`src/rtl/simmem_resp_bank.sv`:
```
// Response bank for the simulated memory controller: reserves slots, stores AXI
// response payloads and hands them out in per-ID order once released.
module simmem_resp_bank #(
    parameter  int IdWidth       = 2,
    parameter  int TotalCapacity = 8,
    parameter  int DataWidth     = 8,
    localparam int NumIds        = 2 ** IdWidth,
    localparam int AddrWidth     = $clog2(TotalCapacity)
) (
    input  logic                     clk_i,
    input  logic                     rst_ni,

    input  logic [IdWidth-1:0]       res_req_id_i,
    input  logic                     res_req_valid_i,
    output logic                     res_req_ready_o,
    output logic [AddrWidth-1:0]     res_addr_o,

    input  logic [IdWidth-1:0]       in_id_i,
    input  logic [DataWidth-1:0]     in_data_i,
    input  logic                     in_data_valid_i,
    output logic                     in_data_ready_o,

    input  logic [TotalCapacity-1:0] release_en_i,
    output logic [TotalCapacity-1:0] released_addr_onehot_o,

    output logic [IdWidth-1:0]       out_id_o,
    output logic [DataWidth-1:0]     out_data_o,
    output logic                     out_data_valid_o,
    input  logic                     out_data_ready_i
);

    typedef enum logic [1:0] {SlotFree, SlotReserved, SlotFilled} slot_state_e;

    slot_state_e          state_q [TotalCapacity];
    slot_state_e          state_d [TotalCapacity];
    logic [IdWidth-1:0]   id_q    [TotalCapacity];
    logic [AddrWidth-1:0] seq_q   [TotalCapacity];
    logic [DataWidth-1:0] data_q  [TotalCapacity];

    logic [AddrWidth-1:0] res_cnt_q  [NumIds];
    logic [AddrWidth-1:0] res_cnt_d  [NumIds];
    logic [AddrWidth-1:0] fill_cnt_q [NumIds];
    logic [AddrWidth-1:0] fill_cnt_d [NumIds];
    logic [AddrWidth-1:0] out_cnt_q  [NumIds];
    logic [AddrWidth-1:0] out_cnt_d  [NumIds];

    logic                 out_valid_q, out_valid_d;
    logic [IdWidth-1:0]   out_id_q, out_id_d;
    logic [DataWidth-1:0] out_data_q, out_data_d;

    logic [TotalCapacity-1:0] free_vec, fill_match, eligible;
    logic [AddrWidth-1:0]     fill_addr, rel_addr;
    logic                     res_hs, fill_hs, load;

    function automatic logic [AddrWidth-1:0] lowest_set(input logic [TotalCapacity-1:0] v);
        lowest_set = '0;
        for (int i = TotalCapacity - 1; i >= 0; i--) begin
            if (v[i]) lowest_set = AddrWidth'(i);
        end
    endfunction

    // Per-ID sequence numbers are unique, so at most one slot matches each head.
    always_comb begin
        free_vec   = '0;
        fill_match = '0;
        eligible   = '0;
        for (int i = 0; i < TotalCapacity; i++) begin
            free_vec[i]   = (state_q[i] == SlotFree);
            fill_match[i] = (state_q[i] == SlotReserved) && (id_q[i] == in_id_i) &&
                            (seq_q[i] == fill_cnt_q[in_id_i]);
            eligible[i]   = (state_q[i] == SlotFilled) && release_en_i[i] &&
                            (seq_q[i] == out_cnt_q[id_q[i]]);
        end
    end

    assign res_req_ready_o = |free_vec;
    assign res_addr_o      = lowest_set(free_vec);
    assign in_data_ready_o = |fill_match;
    assign fill_addr       = lowest_set(fill_match);
    assign rel_addr        = lowest_set(eligible);

    assign res_hs  = res_req_valid_i && res_req_ready_o;
    assign fill_hs = in_data_valid_i && in_data_ready_o;
    assign load    = (|eligible) && (!out_valid_q || out_data_ready_i);

    assign released_addr_onehot_o = load ? (TotalCapacity'(1) << rel_addr) : '0;

    // The three transitions act on slots in distinct states, so they never collide.
    always_comb begin
        for (int i = 0; i < TotalCapacity; i++) state_d[i] = state_q[i];
        res_cnt_d  = res_cnt_q;
        fill_cnt_d = fill_cnt_q;
        out_cnt_d  = out_cnt_q;
        if (res_hs) begin
            state_d[res_addr_o]     = SlotReserved;
            res_cnt_d[res_req_id_i] = res_cnt_q[res_req_id_i] + AddrWidth'(1);
        end
        if (fill_hs) begin
            state_d[fill_addr]    = SlotFilled;
            fill_cnt_d[in_id_i]   = fill_cnt_q[in_id_i] + AddrWidth'(1);
        end
        if (load) begin
            state_d[rel_addr]           = SlotFree;
            out_cnt_d[id_q[rel_addr]]   = out_cnt_q[id_q[rel_addr]] + AddrWidth'(1);
        end
    end

    always_comb begin
        out_valid_d = out_valid_q;
        out_id_d    = out_id_q;
        out_data_d  = out_data_q;
        if (load) begin
            out_valid_d = 1'b1;
            out_id_d    = id_q[rel_addr];
            out_data_d  = data_q[rel_addr];
        end else if (out_valid_q && out_data_ready_i) begin
            out_valid_d = 1'b0;
        end
    end

    always_ff @(posedge clk_i or negedge rst_ni) begin
        if (!rst_ni) begin
            for (int i = 0; i < TotalCapacity; i++) begin
                state_q[i] <= SlotFree;
                id_q[i]    <= '0;
                seq_q[i]   <= '0;
                data_q[i]  <= '0;
            end
            for (int j = 0; j < NumIds; j++) begin
                res_cnt_q[j]  <= '0;
                fill_cnt_q[j] <= '0;
                out_cnt_q[j]  <= '0;
            end
            out_valid_q <= 1'b0;
            out_id_q    <= '0;
            out_data_q  <= '0;
        end else begin
            for (int i = 0; i < TotalCapacity; i++) state_q[i] <= state_d[i];
            res_cnt_q  <= res_cnt_d;
            fill_cnt_q <= fill_cnt_d;
            out_cnt_q  <= out_cnt_d;
            if (res_hs) begin
                id_q[res_addr_o]  <= res_req_id_i;
                seq_q[res_addr_o] <= res_cnt_q[res_req_id_i];
            end
            if (fill_hs) data_q[fill_addr] <= in_data_i;
            out_valid_q <= out_valid_d;
            out_id_q    <= out_id_d;
            out_data_q  <= out_data_d;
        end
    end

    assign out_data_valid_o = out_valid_q;
    assign out_id_o         = out_id_q;
    assign out_data_o       = out_data_q;

endmodule

```
`config.mk`:
```
export PLATFORM = ihp-sg13g2
export DESIGN_NAME = simmem_resp_bank
export DESIGN_NICKNAME = d
export VERILOG_FILES = /design/src/rtl/simmem_resp_bank.sv
export SDC_FILE = /design/constraint.sdc
export NUM_CORES = 1
export LEC_CHECK = 0
export ABC_AREA = 1
export BUFFER_PORTS_ARGS = -buffer_cell sg13g2_buf_1
export CORE_MARGIN = 18
export CORE_UTILIZATION = 42
export DETAILED_ROUTE_END_ITERATION = 8
export SYNTH_ARGS = -nofsm -noshare
export SYNTH_HDL_FRONTEND = slang
export SYNTH_SLANG_ARGS = --single-unit
```
`constraint.sdc`:
```
create_clock -name clk_i -period 2.2 [get_ports clk_i]
set_input_delay 0.11 -clock clk_i [delete_from_list [all_inputs] [get_ports clk_i]]
set_output_delay 0.11 -clock clk_i [all_outputs]
set_load 0.01 [all_outputs]
```
### Word level (Yosys, flattened, before mapping)

Cells that the tools add are included.

| storage, ports and cells | value |
|---|---|
| register bits after elaboration | 167 |
| input bits | 25 |
| output and inout bits | 24 |

| operators by class | value |
|---|---|
| add/subtract/negate cells | 3 |
| magnitude comparators | 20 |
| equal/unequal tests | 40 |
| shifts and indexed selects | 1 |
| mux-type cells | 91 |
| bitwise operators | 22 |
| reductions and logical operators | 56 |

Operators by type and width:

| operator | number |
|---|---|
| $mux W3 | 50 |
| $bmux W3 S2 | 11 |
| $bwmux W64 | 1 |
| $eq A3 B3 Y1 | 16 |
| $mux W16 | 3 |
| $logic_and A1 B1 Y1 | 42 |
| $bwmux W12 | 3 |
| $ge A3 B3 Y1 const B | 11 |
| $not A2 Y3 | 11 |
| $mux W8 | 4 |
| $bmux W8 S3 | 1 |
| $bwmux W24 | 1 |
| $demux W8 S3 | 1 |
| $reduce_or A8 Y1 | 3 |
| $demux W2 S3 | 3 |
| $demux W3 S2 | 3 |
| $and A16 B16 Y16 | 1 |
| $and A8 B8 Y8 | 2 |
| $bwmux W16 | 1 |
| $eq A2 B1 Y1 const B | 8 |
| $eq A2 B2 Y1 | 8 |
| $eq A2 B2 Y1 const B | 8 |
| $logic_not A2 Y1 | 8 |
| $not A16 Y16 | 1 |
| other kinds (15) | 32 |

### Depth between registers and ports, before layout

Gate-level depths: netlist (run 1).

| logic depth | value |
|---|---|
| word-level depth | 24 |
| gate-level depth with buffers | 31 |

### Worst setup path after synthesis (run 1)

No wires, ideal clock.

| timing | value |
|---|---|
| path kind | register to register |
| start point | register id_q[0] (netlist name) |
| end point | register out_cnt_q[10] (netlist name) |
| setup time | 0.128 ns |
| arrival | 1.857 ns |
| data required time | 2.072 ns |
| slack | 0.215 ns |
| cell stages (with the launch flop) | 29 |
| path through | dfrbpq_1 -> buf_16 -> inv_16 -> nand2_1 -> nand3_1 -> nand2_1 -> nand2b_2 -> nand2_2 -> nand2_2 -> nor2_2 -> nand2_2 -> nand2_2 -> nand2_2 -> nand2_2 -> nand2_2 -> nand2_2 -> nand2_2 -> buf_8 -> nand2_2 -> nand3_1 -> nor2b_2 -> nor2_2 -> buf_8 -> nor2_2 -> nand2_1 -> nand2_1 -> nor2_2 -> xnor2_1 -> a21oi_1 |

| on the way | value |
|---|---|
| longest elaborated chain between the ends | 24 |
| elaborated cells between the ends (all ways) | 31 |
| those cells by class | add/sub (1); order compare (2); eq/ne (1); mux (20); bitwise (3); reduce/logical (4) |

RTL lines:

| element | line | RTL |
|---|---|---|
| from (decl) | 36 | `logic [IdWidth-1:0] id_q [TotalCapacity];` |
| from (signal, indexed assignment) | 143 | `id_q[res_addr_o] <= res_req_id_i;` |
| $not A2 Y3 (not written as such) | 72 | `(seq_q[i] == out_cnt_q[id_q[i]]);` |
| $bmux W3 S2 | 72 |  |
| $mux W3 (not written as such) (2 in series) | 72 |  |
| $eq A3 B3 Y1 | 72 |  |
| $logic_and A1 B1 Y1 | 71 | `eligible[i] = (state_q[i] == SlotFilled) && release_en_i[i] &&` |
| $mux W3 (8 in series) | 58 | `if (v[i]) lowest_set = AddrWidth'(i);` |
| $not A3 Y4 (not written as such) | 104 | `out_cnt_d[id_q[rel_addr]] = out_cnt_q[id_q[rel_addr]] + AddrWidth'(1);` |
| $bmux W2 S3 | 104 |  |
| $mux W2 (not written as such) (2 in series) | 104 |  |
| $not A2 Y3 (not written as such) | 104 |  |
| $bmux W3 S2, or another cell as far along | 104 |  |
| $mux W3 (not written as such) or $logic_and A1 B1 Y1 (tied branches) | 104 |  |
| $mux W3 (not written as such) | 104 |  |
| $add A3 B1 Y3 or $demux W3 S2 (tied branches) | 104 |  |
| $bwmux W12 | 104 |  |
| to (signal assigned) | 141 | `out_cnt_q <= out_cnt_d;` |
| to (decl) | 44 | `logic [AddrWidth-1:0] out_cnt_q [NumIds];` |

Several ways; a longest one is shown, not always the timed one. The select of a mux whose other input is x is not followed.
A chain may end at the register's enable or synchronous reset.

### Worst setup path in the final report (run 1)

| timing | value |
|---|---|
| start point | register out_cnt_q[10] (netlist name) |
| end point | register out_cnt_q[0] (netlist name) |

| on the way | value |
|---|---|
| longest elaborated chain between the ends | 23 |
| elaborated cells between the ends (all ways) | 65 |
| those cells by class | add/sub (1); order compare (2); eq/ne (8); mux (41); bitwise (2); reduce/logical (11) |

RTL lines:

| element | line |
|---|---|
| $bmux W3 S2 | 72 |
| $mux W3 (not written as such) (2 in series) | 72 |
| $eq A3 B3 Y1 | 72 |
| $logic_and A1 B1 Y1 | 71 |
| $mux W3 (8 in series) | 58 |
| $not A3 Y4 (not written as such) | 104 |
| $bmux W2 S3 | 104 |
| $mux W2 (not written as such) (2 in series) | 104 |
| $not A2 Y3 (not written as such) | 104 |
| $bmux W3 S2, or another cell as far along | 104 |
| $mux W3 (not written as such) or $logic_and A1 B1 Y1 (tied branches) | 104 |
| $mux W3 (not written as such) | 104 |
| $add A3 B1 Y3 or $demux W3 S2 (tied branches) | 104 |
| $bwmux W12 | 104 |

Several ways; a longest one is shown, not always the timed one. The select of a mux whose other input is x is not followed.

==> results of run 1 <==
==> synthesized netlist by cell type (16+ instances only) <==
cell and n:
nand3_1 84, buf_4 20, dfrbpq_1 167, buf_1 24
nand2_1 263, xnor2_1 25, nand2b_1 20, nor2_1 84
a21oi_1 78, o21ai_1 150, buf_8 17, nor2b_1 16
xor2_1 17, inv_1 87, nand2_2 29, a22oi_1 26
==> state kept, by name (all words and copies together) (netlist names) <==
name              count
fill_cnt_q           12
out_cnt_q            12
out_data_o            8
out_data_valid_o      1
id_q                 16
out_id_o              2
state_q              16
data_q               64
res_cnt_q            12
seq_q                24
==> cell families after synthesis <==
kind of cell,after synthesis,synth area share [%]
simple gates,560,26.0
compound gates,265,14.0
buf+inv,179,9.52
flops,167,45.8
xor+xnor,42,3.41
mux,12,1.22
==> layer usage <==
metal   up-vias  track usage, %  share of wire, %
Metal5        -         0.00594             0.034
Metal4        2           0.112               4.2
Metal3      273            14.6                44
Metal2     4308            22.9                52
Metal1     4755               -                 -
==> timing repair <==
action	CTS	global route
gates resized for setup	47	106
hold endpoints to repair	4	0
pin swaps	9	45
hold buffers	3	0
endpoints found under the setup margin	28	98
setup buffers	7	40
==> worst min-delay path by stage <==
stage / from / endpoint / slack (ns) / depth (start not counted)
2_1_floorplan: rst_ni / data_q[0] / 0.21 / 0
3_3_place_gp: data_q[47] / data_q[47] / 0.27 / 2
3_5_place_dp: data_q[46] / data_q[46] / 0.28 / 2
6_report: in_data_i[2] / data_q[50] / 0.04 / 3
4_1_cts: in_data_i[1] / data_q[57] / 0.02 / 3
5_1_grt: out_data_ready_i / out_data_valid_o / 0.04 / 3
==> area by class of cell <==
class | instances | share of cell area, %
Sequential cell | 167 | 37.5
Timing Repair Buffer | 305 | 14.8
Clock inverter | 7 | 0.174
Inverter | 108 | 3.38
Multi-Input combinational cell | 879 | 37.3
Clock buffer | 49 | 6.87
==> power groups by stage <==
stage               Combinational [mW]  Sequential [mW]  Clock [mW]
floorplan                         1.32             5.00           0
global placement                  1.78             5.10           0
detailed placement                1.81             5.11           0
CTS                               1.83             5.08        3.22
global route                      2.16             5.13        3.37
finish                            1.95             5.09        3.21
==> worst max-delay path: cells and delay by family (launching register included) <==
kind | cells | cell delay [ns]
and+or+nand+nor | 15 | 1.25
buffers and inverters | 5 | 0.38
AOI/OAI and AO/OA | 2 | 0.25
DFF | 1 | 0.24
==> impl_metrics.toml, run 1 <==
[floorplanning]
placementRows = 54
die_y_um = 242
nWellTaps = 0
num_io_pins = 49
die_w_um = 242
start_util_pct = 42.5
core_um2 = 42000
die_area_um2 = 58700

[logic_synthesis]
syn-instance-count = 1225
yosysSeqAreaShare_pct = 45.8
synth_ff_type = "dfrbpq_1"
synth_seq_cells = 167
synth_area_um2 = 17900
ys_types = 37
synth_area_leader_cell = "dfrbpq_1"
yosys.area.top_type_share_pct = 45.8
netlist_top_cells_area = "dfrbpq_1 46%, nand2_1 11%, o21ai_1 7.6%, nand3_1 4.3%, a21oi_1 4.0%"
ys_warn_count = 1
syn_avg_cell_area_um2 = 14.6
syn_nets = 1250

[detailed_routing]
drc = 0
route.metal4.wl_um = 1750
avgViaCountPerCell = 6.16
first_pass_iters = 4
wl_metal3_um = 18100
metal2_length_um = 21500
ant_nets = 0
dr_total_vias = 9338
first_iter_violations = 607
wl_um = 41300
drt-wirelength-per-cell_um = 27.3

[critical_path]
start_kind = "flop"
slowest_stage = "dfrbpq_2"
rr_worst_depth = 22
cp_cell_sequence = "buf_1, nand2_2, nand3_1, nand2_1, nand2_1, nand3_1, o21ai_1, nand2_1, nand2_1, nand2_2, inv_4, nand3_1, nor2b_2, nor2_2, nor2_2, nand2_2, nand2_2, nor2_2, inv_2, buf_1, buf_8, a21oi_1"
crit_start = "out_cnt_q[10]"
cp.required_ns = 2.46
cp_slowest_stage_delay_ns = 0.24
worst-setup-path-type = "flop to flop"
cp-end-kind = "flop"
r2r_end = "out_cnt_q[0]"
cp.arrival_ns = 2.53
worstPathMaxFanout = 8
regToRegSetupSlack_ns = -0.07
r2r_start = "out_cnt_q[10]"
crit_end = "out_cnt_q[0]"

[sta]
grt_setup_unrepaired = "true"
fin_crit_sh_pct = 103
tightest_slew_ns = 0.439
drv_fanout = 1
hold_ws_ns = 0.0429
setup_tns_ns = -0.588
setup_ws_ns = -0.0711
timing.final.crit_period_ns = 2.27
relSlewSlack_pct = 82.5
final_max_slew_viol_count = 0
finalSetupViolations = 13
hold_violations = 0
fmax_ghz = 0.440
worst_clock_skew_ns = 0.0204

[power_and_ir_drop]
powerDensity_nw_per_um2 = 467
p_switching_mw = 2.42
power.total_mw = 10.2
power_frac_seq_pct = 49.7
p_int_mw = 7.81
combinationalPowerShare_pct = 19.0
vdd_ir_drop_max_v = 0.0197
swShare_pct = 23.7
leakagePower_nw = 1400
clockPowerShare_pct = 31.3

[finish]
final_common_cell = "nand2_1"
final-seq-area_um2 = 8210
fill_cells = 2422
finalInstanceArea_um2 = 21900
multi_input_area_um2 = 8160
drive_gt1_share_pct = 19.3
antenna_cells = 0
area_growth_pct = 22.6
final_core_util_pct = 52.1
fin_nets = 1535
fin_cells = 1515
layout_common_cells = "246 x nand2_1, 201 x buf_1, 150 x o21ai_1, 150 x dfrbpq_1"

[clocking]
cts_num_sinks = 167
clock_latency_ns = 0.38
clk_pin_slew_ns = 0.03
cts_buffers = 49
clk_path_buf_depth = 3
cts.htree.levels = 5
root_buffer = "buf_8"
cts_tree = "done"

[placement]
portBuffers = 48
pre_cts_ws_ns = -0.134
hpwl_um = 31400
placed_cell_area_um2 = 19100
place.gp.congestion = 0.501
placed_cells = 1410

[global_routing]
grt_max_degree = 17
grt_overflow_total = 0
grt_pass1_wl_um = 62100
antenna_found_initial = 0
grt_pass1_vias = 9035
grtUsageTotal_pct = 9.20

[status]
failed_checks = "fanout limit, setup timing"
status = "complete, but fails checks"

[min_path]
hold_class = "primary input to flop"

[flow_run]
cap_violations = 0
No activity file was read; power rests on OpenSTA's default activity.
==> run 2, diff against run 1 <==
- CTS_CLUSTER_DIAMETER: unset -> 200
- clock period: 2.2 -> 2.65 ns (I/O delays scaled with it)
==> run 2 against run 1 <==
The flow finishes with violations (fanout limit). Global-route usage fell by 0.33 points. First-iteration DRC count shrank 11%. Hold slack worse by 0.015 ns. Critical path depth is the same. Largest power group unchanged.
==> impl_metrics.toml, run 2 (synthesis results as in run 1) <==
[status]
failed_checks = "fanout limit"
status = "complete, but fails checks"

[min_path]
hold_class = "primary input to flop"
whs_path_depth = 3
min_to = "seq_q[22]"
hold_start = "res_req_valid_i"

[global_routing]
antenna_found_initial = 0
grt_overflow_total = 0
grt_busiest_layer = "Metal2"
grt_max_degree = 17
grtUsageTotal_pct = 8.87
grt_pass1_vias = 8707
use_metal3_pct = 14.5
grt_pass1_wl_um = 60000
grtUsagemetal4_pct = 0.343
grtUsagemetal2_pct = 21.3

[critical_path]
worstPathMaxFanout = 8
crit_buf_inv = 2
slowest_stage = "dfrbpq_1"
crit_start = "id_q[8]"
cp.required_ns = 2.89
r2r_end = "out_cnt_q[4]"
cpMostUsedCell = "nand2_2"
worst-setup-path-type = "flop to flop"
critPathTopFamily = "simple AND/OR/NAND/NOR gates"
r2r_start = "id_q[8]"
cp.arrival_ns = 2.69
cp_cell_sequence = "buf_2, a21oi_1, o21ai_1, nand2_1, xnor2_1, nand4_1, nand2_2, nand2_2, nand2_2, nand2_2, buf_8, nor2_2, nand2_2, nor2b_2, nand2_2, nand2_2, nor2_2, nand2_1, nand2_1, nor2_2, xnor2_1, a21oi_1"
regToRegSetupSlack_ns = 0.20
rr_worst_depth = 22
cp-end-kind = "flop"
start_kind = "flop"
cp_slowest_stage_delay_ns = 0.23

[sta]
final_max_slew_viol_count = 0
worst_clock_skew_ns = 0.0203
finalSetupViolations = 0
relSlewSlack_pct = 80.4
fin_crit_sh_pct = 92.5
drv_fanout = 1
timing.final.crit_period_ns = 2.45
fmax_ghz = 0.408
tightest_slew_ns = 0.492
hold_violations = 0
setup_ws_ns = 0.199

[finish]
drive_gt1_share_pct = 10.9
fin_nets = 1404
largest_register = "data_q"
area_growth_pct = 11.1
multi_input_area_um2 = 7990
fin_cells = 1384
final-seq-area_um2 = 8190
final_common_cell = "nand2_1"
largestRegisters = "data_q x64, seq_q x24"
finalInstanceArea_um2 = 19800
antenna_cells = 0
layout_common_cells = "263 x nand2_1, 161 x dfrbpq_1, 150 x o21ai_1"
largest_reg_flops = 64
fill_cells = 2558

[floorplanning]
placementRows = 54
core_um2 = 42000
start_util_pct = 42.5
die_area_um2 = 58700
die_w_um = 242
die_y_um = 242
nWellTaps = 0
num_io_pins = 49

[clocking]
clk_path_buf_depth = 3
cts_num_sinks = 167
cts_tree = "done"
cts.htree.levels = 5
clock_latency_ns = 0.38
cts_buffers = 49
root_buffer = "buf_8"
clk_pin_slew_ns = 0.03

[power_and_ir_drop]
powerDensity_nw_per_um2 = 417
power.total_mw = 8.27
leakagePower_nw = 1480
vdd_ir_drop_max_v = 0.00617

[detailed_routing]
wl_um = 39000
first_pass_iters = 5
avgViaCountPerCell = 6.44
ant_nets = 0
drc = 0
dr_total_vias = 8916
first_iter_violations = 543
drt-wirelength-per-cell_um = 28.2

[flow_run]
cap_violations = 0

[placement]
portBuffers = 48
pre_cts_ws_ns = 0.0883
hpwl_um = 30200
placed_cell_area_um2 = 18100
place.gp.congestion = 0.498
placed_cells = 1310
==> run 2: changes by cell type in the layout (fill, tap and decap cells not counted), moves of 7 or more <==
cell and delta:
dfrbpq_2 -11, inv_1 +10, nor2b_2 -7, dfrbpq_1 +11
buf_4 -9, nand2_2 -17, nor2_2 -7, buf_8 -37
nor2b_1 +7, nor2_1 +7, nand2_1 +17, buf_1 -53
buf_2 -28
==> run 2: worst max-delay path by stage <==
stage | endpoint | slack [ns] | cells past startpoint
2_1_floorplan | out_cnt_q[10] | 0.66 | 28
4_1_cts | released_addr_onehot_o[6] | 0.02 | 22
6_report | out_cnt_q[4] | 0.20 | 22
5_1_grt | out_cnt_q[1] | -0.03 | 23
3_5_place_dp | out_cnt_q[10] | 0.09 | 25
3_3_place_gp | out_cnt_q[5] | 0.09 | 28
==> run 2: where the power goes <==
group	switching (mW)	total, mW	internal, mW
clock	0.847	2.65	1.80
sequential	0.273	4.27	3.99
combinational	0.834	1.35	0.520
total	1.95	8.27	6.31
==> run 2: layout make-up <==
class	count	share of cell area (%)
multi-input cells	879	40.2
repair buffers	174	7.14
clock buffers	49	7.58
flip-flops and latches	167	41.3
clock inverters	7	0.192
inverters	108	3.57
==> run 2: routing by layer <==
layer,part of all wire (%),wire length [um],vias to the layer above
Metal2,49,19300,4163
Metal5,0.16,63,-
Metal1,-,-,4489
Metal4,4.8,1880,5
Metal3,46,17800,259
==> run 2: timing repair <==
item / CTS / global route
hold endpoints to repair: 2 / 2
setup buffers: 0 / 15
gates resized for setup: 3 / 16
hold buffers: 2 / 1
endpoints found under the setup margin: 1 / 18
cloned: 0 / 0
pin swaps: 0 / 9
==> run 2: worst reg2reg max path: stages, from the launching register on <==
cell and delay (ns):
dfrbpq_1 0.23, buf_2 0.15, a21oi_1 0.08, o21ai_1 0.06
nand2_1 0.09, xnor2_1 0.09, nand4_1 0.19, nand2_2 0.08
nand2_2 0.05, nand2_2 0.07, nand2_2 0.12, buf_8 0.12
nor2_2 0.10, nand2_2 0.07, nor2b_2 0.09, nand2_2 0.04
nand2_2 0.12, nor2_2 0.11, nand2_1 0.06, nand2_1 0.06
nor2_2 0.05, xnor2_1 0.17, a21oi_1 0.10
==> run 2: stage by stage <==
step	setup TNS (ns)	hold WS, ns	util (%)
after global placement	0	0.276	43.0
final	0	0.0283	47.2
after global routing	-0.129	0.0172	47.2
after CTS	0	0.00202	46.8
after floorplan	0	0.230	-
after detailed placement	0	0.280	43.0
==> run 3, diff against run 2 <==
- CORE_MARGIN: 18 -> unset
==> run 3 against run 2 <==
The run still ends with fanout limit unresolved. Sequential share of layout area up 0.15 points. Via count up 0.15%. Critical path depth up 5. Global-route usage up 0.29 points. Fmax down 0.38%. Largest cell class unchanged.
==> impl_metrics.toml, run 3 (synthesis results as in run 1) <==
[status]
status = "complete, but fails checks"
failed_checks = "fanout limit"

[global_routing]
grtUsageTotal_pct = 9.17
grt_max_degree = 17
grt_pass1_wl_um = 61500
grt_overflow_total = 0
antenna_found_initial = 0
grtUsagemetal4_pct = 0.353
grt_pass1_vias = 8756
use_metal3_pct = 15.1
grt_busiest_layer = "Metal2"
grtUsagemetal2_pct = 21.9

[clocking]
cts_buffers = 49
clk_path_buf_depth = 3
root_buffer = "buf_8"
cts_tree = "done"
cts_num_sinks = 167
clock_latency_ns = 0.39
clk_pin_slew_ns = 0.03
cts.htree.levels = 5

[placement]
hpwl_um = 30800
placed_cell_area_um2 = 18000
placed_cells = 1308
portBuffers = 48
place.gp.congestion = 0.493

[floorplanning]
nWellTaps = 0
die_area_um2 = 58200
die_w_um = 241
placementRows = 54
num_io_pins = 49
core_um2 = 42000
start_util_pct = 42.5
die_y_um = 241

[power_and_ir_drop]
powerDensity_nw_per_um2 = 419
leakagePower_nw = 1490
vdd_ir_drop_max_v = 0.0264

[finish]
final_common_cell = "nand2_1"
layout_common_cells = "262 x nand2_1, 155 x dfrbpq_1, 150 x o21ai_1"
final-seq-area_um2 = 8200
largest_reg_flops = 64
antenna_cells = 0
fin_cells = 1381
fin_nets = 1401
area_growth_pct = 10.9
largest_register = "data_q"
final_core_util_pct = 47.1
largestRegisters = "data_q x64, seq_q x24"
fill_cells = 2531
drive_gt1_share_pct = 11.4
multi_input_area_um2 = 7990
finalInstanceArea_um2 = 19800

[detailed_routing]
drc = 0
drt-wirelength-per-cell_um = 28.9
route.metal4.wl_um = 1960
ant_nets = 0
wl_metal3_um = 18400
avgViaCountPerCell = 6.47
wl_um = 40000
first_iter_violations = 616
dr_total_vias = 8929
metal2_length_um = 19600
first_pass_iters = 4

[critical_path]
slowest_stage = "dfrbpq_2"
cp_slowest_stage_delay_ns = 0.23
crit_buf_inv = 5
cp.required_ns = 2.90
worstPathMaxFanout = 8
start_kind = "flop"
r2r_end = "out_cnt_q[2]"
regToRegSetupSlack_ns = 0.19
worst-setup-path-type = "flop to flop"
cp.depth = 27
critPathTopFamily = "simple AND/OR/NAND/NOR gates"
crit_start = "id_q[6]"
r2r_start = "id_q[6]"
cp.arrival_ns = 2.71
rr_worst_depth = 27
cp-end-kind = "flop"

[min_path]
hold_start = "res_req_valid_i"
hold_class = "primary input to flop"
min_to = "seq_q[22]"
whs_path_depth = 3

[sta]
tightest_slew_ns = 0.415
relSlewSlack_pct = 83.4
finalSetupViolations = 0
worst_clock_skew_ns = 0.0268
grt_setup_unrepaired = "true"
fmax_ghz = 0.406
drv_fanout = 1
hold_violations = 0
final_max_slew_viol_count = 0
timing.final.crit_period_ns = 2.46
fin_crit_sh_pct = 92.9

[flow_run]
cap_violations = 0
-- run 3: changes by cell type in the layout (fill, tap and decap cells not counted), moves of 2 or more --
cell,previous run,this run
dfrbpq_1,161,155
nor2b_2,6,4
dfrbpq_2,6,12
buf_4,5,3
buf_2,14,16
nor2b_1,14,16
-- run 3: what timing repair did --
action	CTS	global route
setup buffers	0	15
hold buffers	2	0
endpoints found under the hold margin	2	0
pin swaps	0	5
setup endpoints to repair	1	19
gates resized for setup	1	24
-- run 3: layout make-up --
cell class / instances / area share, %
clock buffer: 49 / 7.60
clock inverter: 7 / 0.192
inverter: 108 / 3.58
multi-input combinational: 879 / 40.3
sequential: 167 / 41.4
timing repair buffer: 171 / 6.86
-- run 3: report_power, final --
| part | switching [mW] | internal [mW] |
|---|---|---|
| Combinational | 0.853 | 0.522 |
| Sequential | 0.266 | 4.00 |
| Clock | 0.855 | 1.80 |
| Total | 1.97 | 6.32 |
-- run 3: routing by layer --
layer | vias to the layer above | share of wire [%]
Metal1 | 4482 | -
Metal2 | 4180 | 49
Metal3 | 263 | 46
Metal4 | 4 | 4.9
Metal5 | - | 0.010
-- run 3: how the worst max path moves through the flow --
stage                          endpoint  slack (ns)
final                      out_cnt_q[2]        0.19
after detailed placement   out_cnt_q[2]        0.03
after floorplan           out_cnt_q[10]        0.66
after CTS                  out_cnt_q[2]        0.02
after global routing       out_cnt_q[2]       -0.03
after global placement     out_cnt_q[2]        0.03
-- run 3: worst reg2reg max path, stage by stage, from the launching register on --
cell	delay (ns)
dfrbpq_2	0.23
buf_2	0.14
a21oi_1	0.08
o21ai_1	0.06
nand2_1	0.14
nand2_1	0.06
nand3_1	0.10
nor2_2	0.09
inv_1	0.05
nand2_2	0.04
nand2_2	0.04
nand2_2	0.04
nand2_2	0.10
nand2_2	0.08
buf_4	0.14
inv_8	0.05
nand2_1	0.04
nand2_1	0.09
nor2b_1	0.11
nor2_2	0.15
nand2_1	0.09
nor2_1	0.07
nor2_1	0.05
nand2b_1	0.07
inv_1	0.05
nand2_2	0.05
nand3_1	0.09
nand2_1	0.06
-- run 3: through the flow --
| stage | hold slack, ns | setup WS (ns) | setup TNS [ns] | total power, mW |
|---|---|---|---|---|
| 3_3_place_gp | 0.275 | 0.0298 | 0 | 5.61 |
| 6_report | 0.0517 | 0.189 | 0 | 8.29 |
| 3_5_place_dp | 0.279 | 0.0331 | 0 | 5.62 |
| 2_1_floorplan | 0.230 | 0.665 | 0 | 5.25 |
| 4_1_cts | 0.0338 | 0.0159 | 0 | 8.27 |
| 5_1_grt | 0.0213 | -0.0311 | -0.0311 | 8.62 |
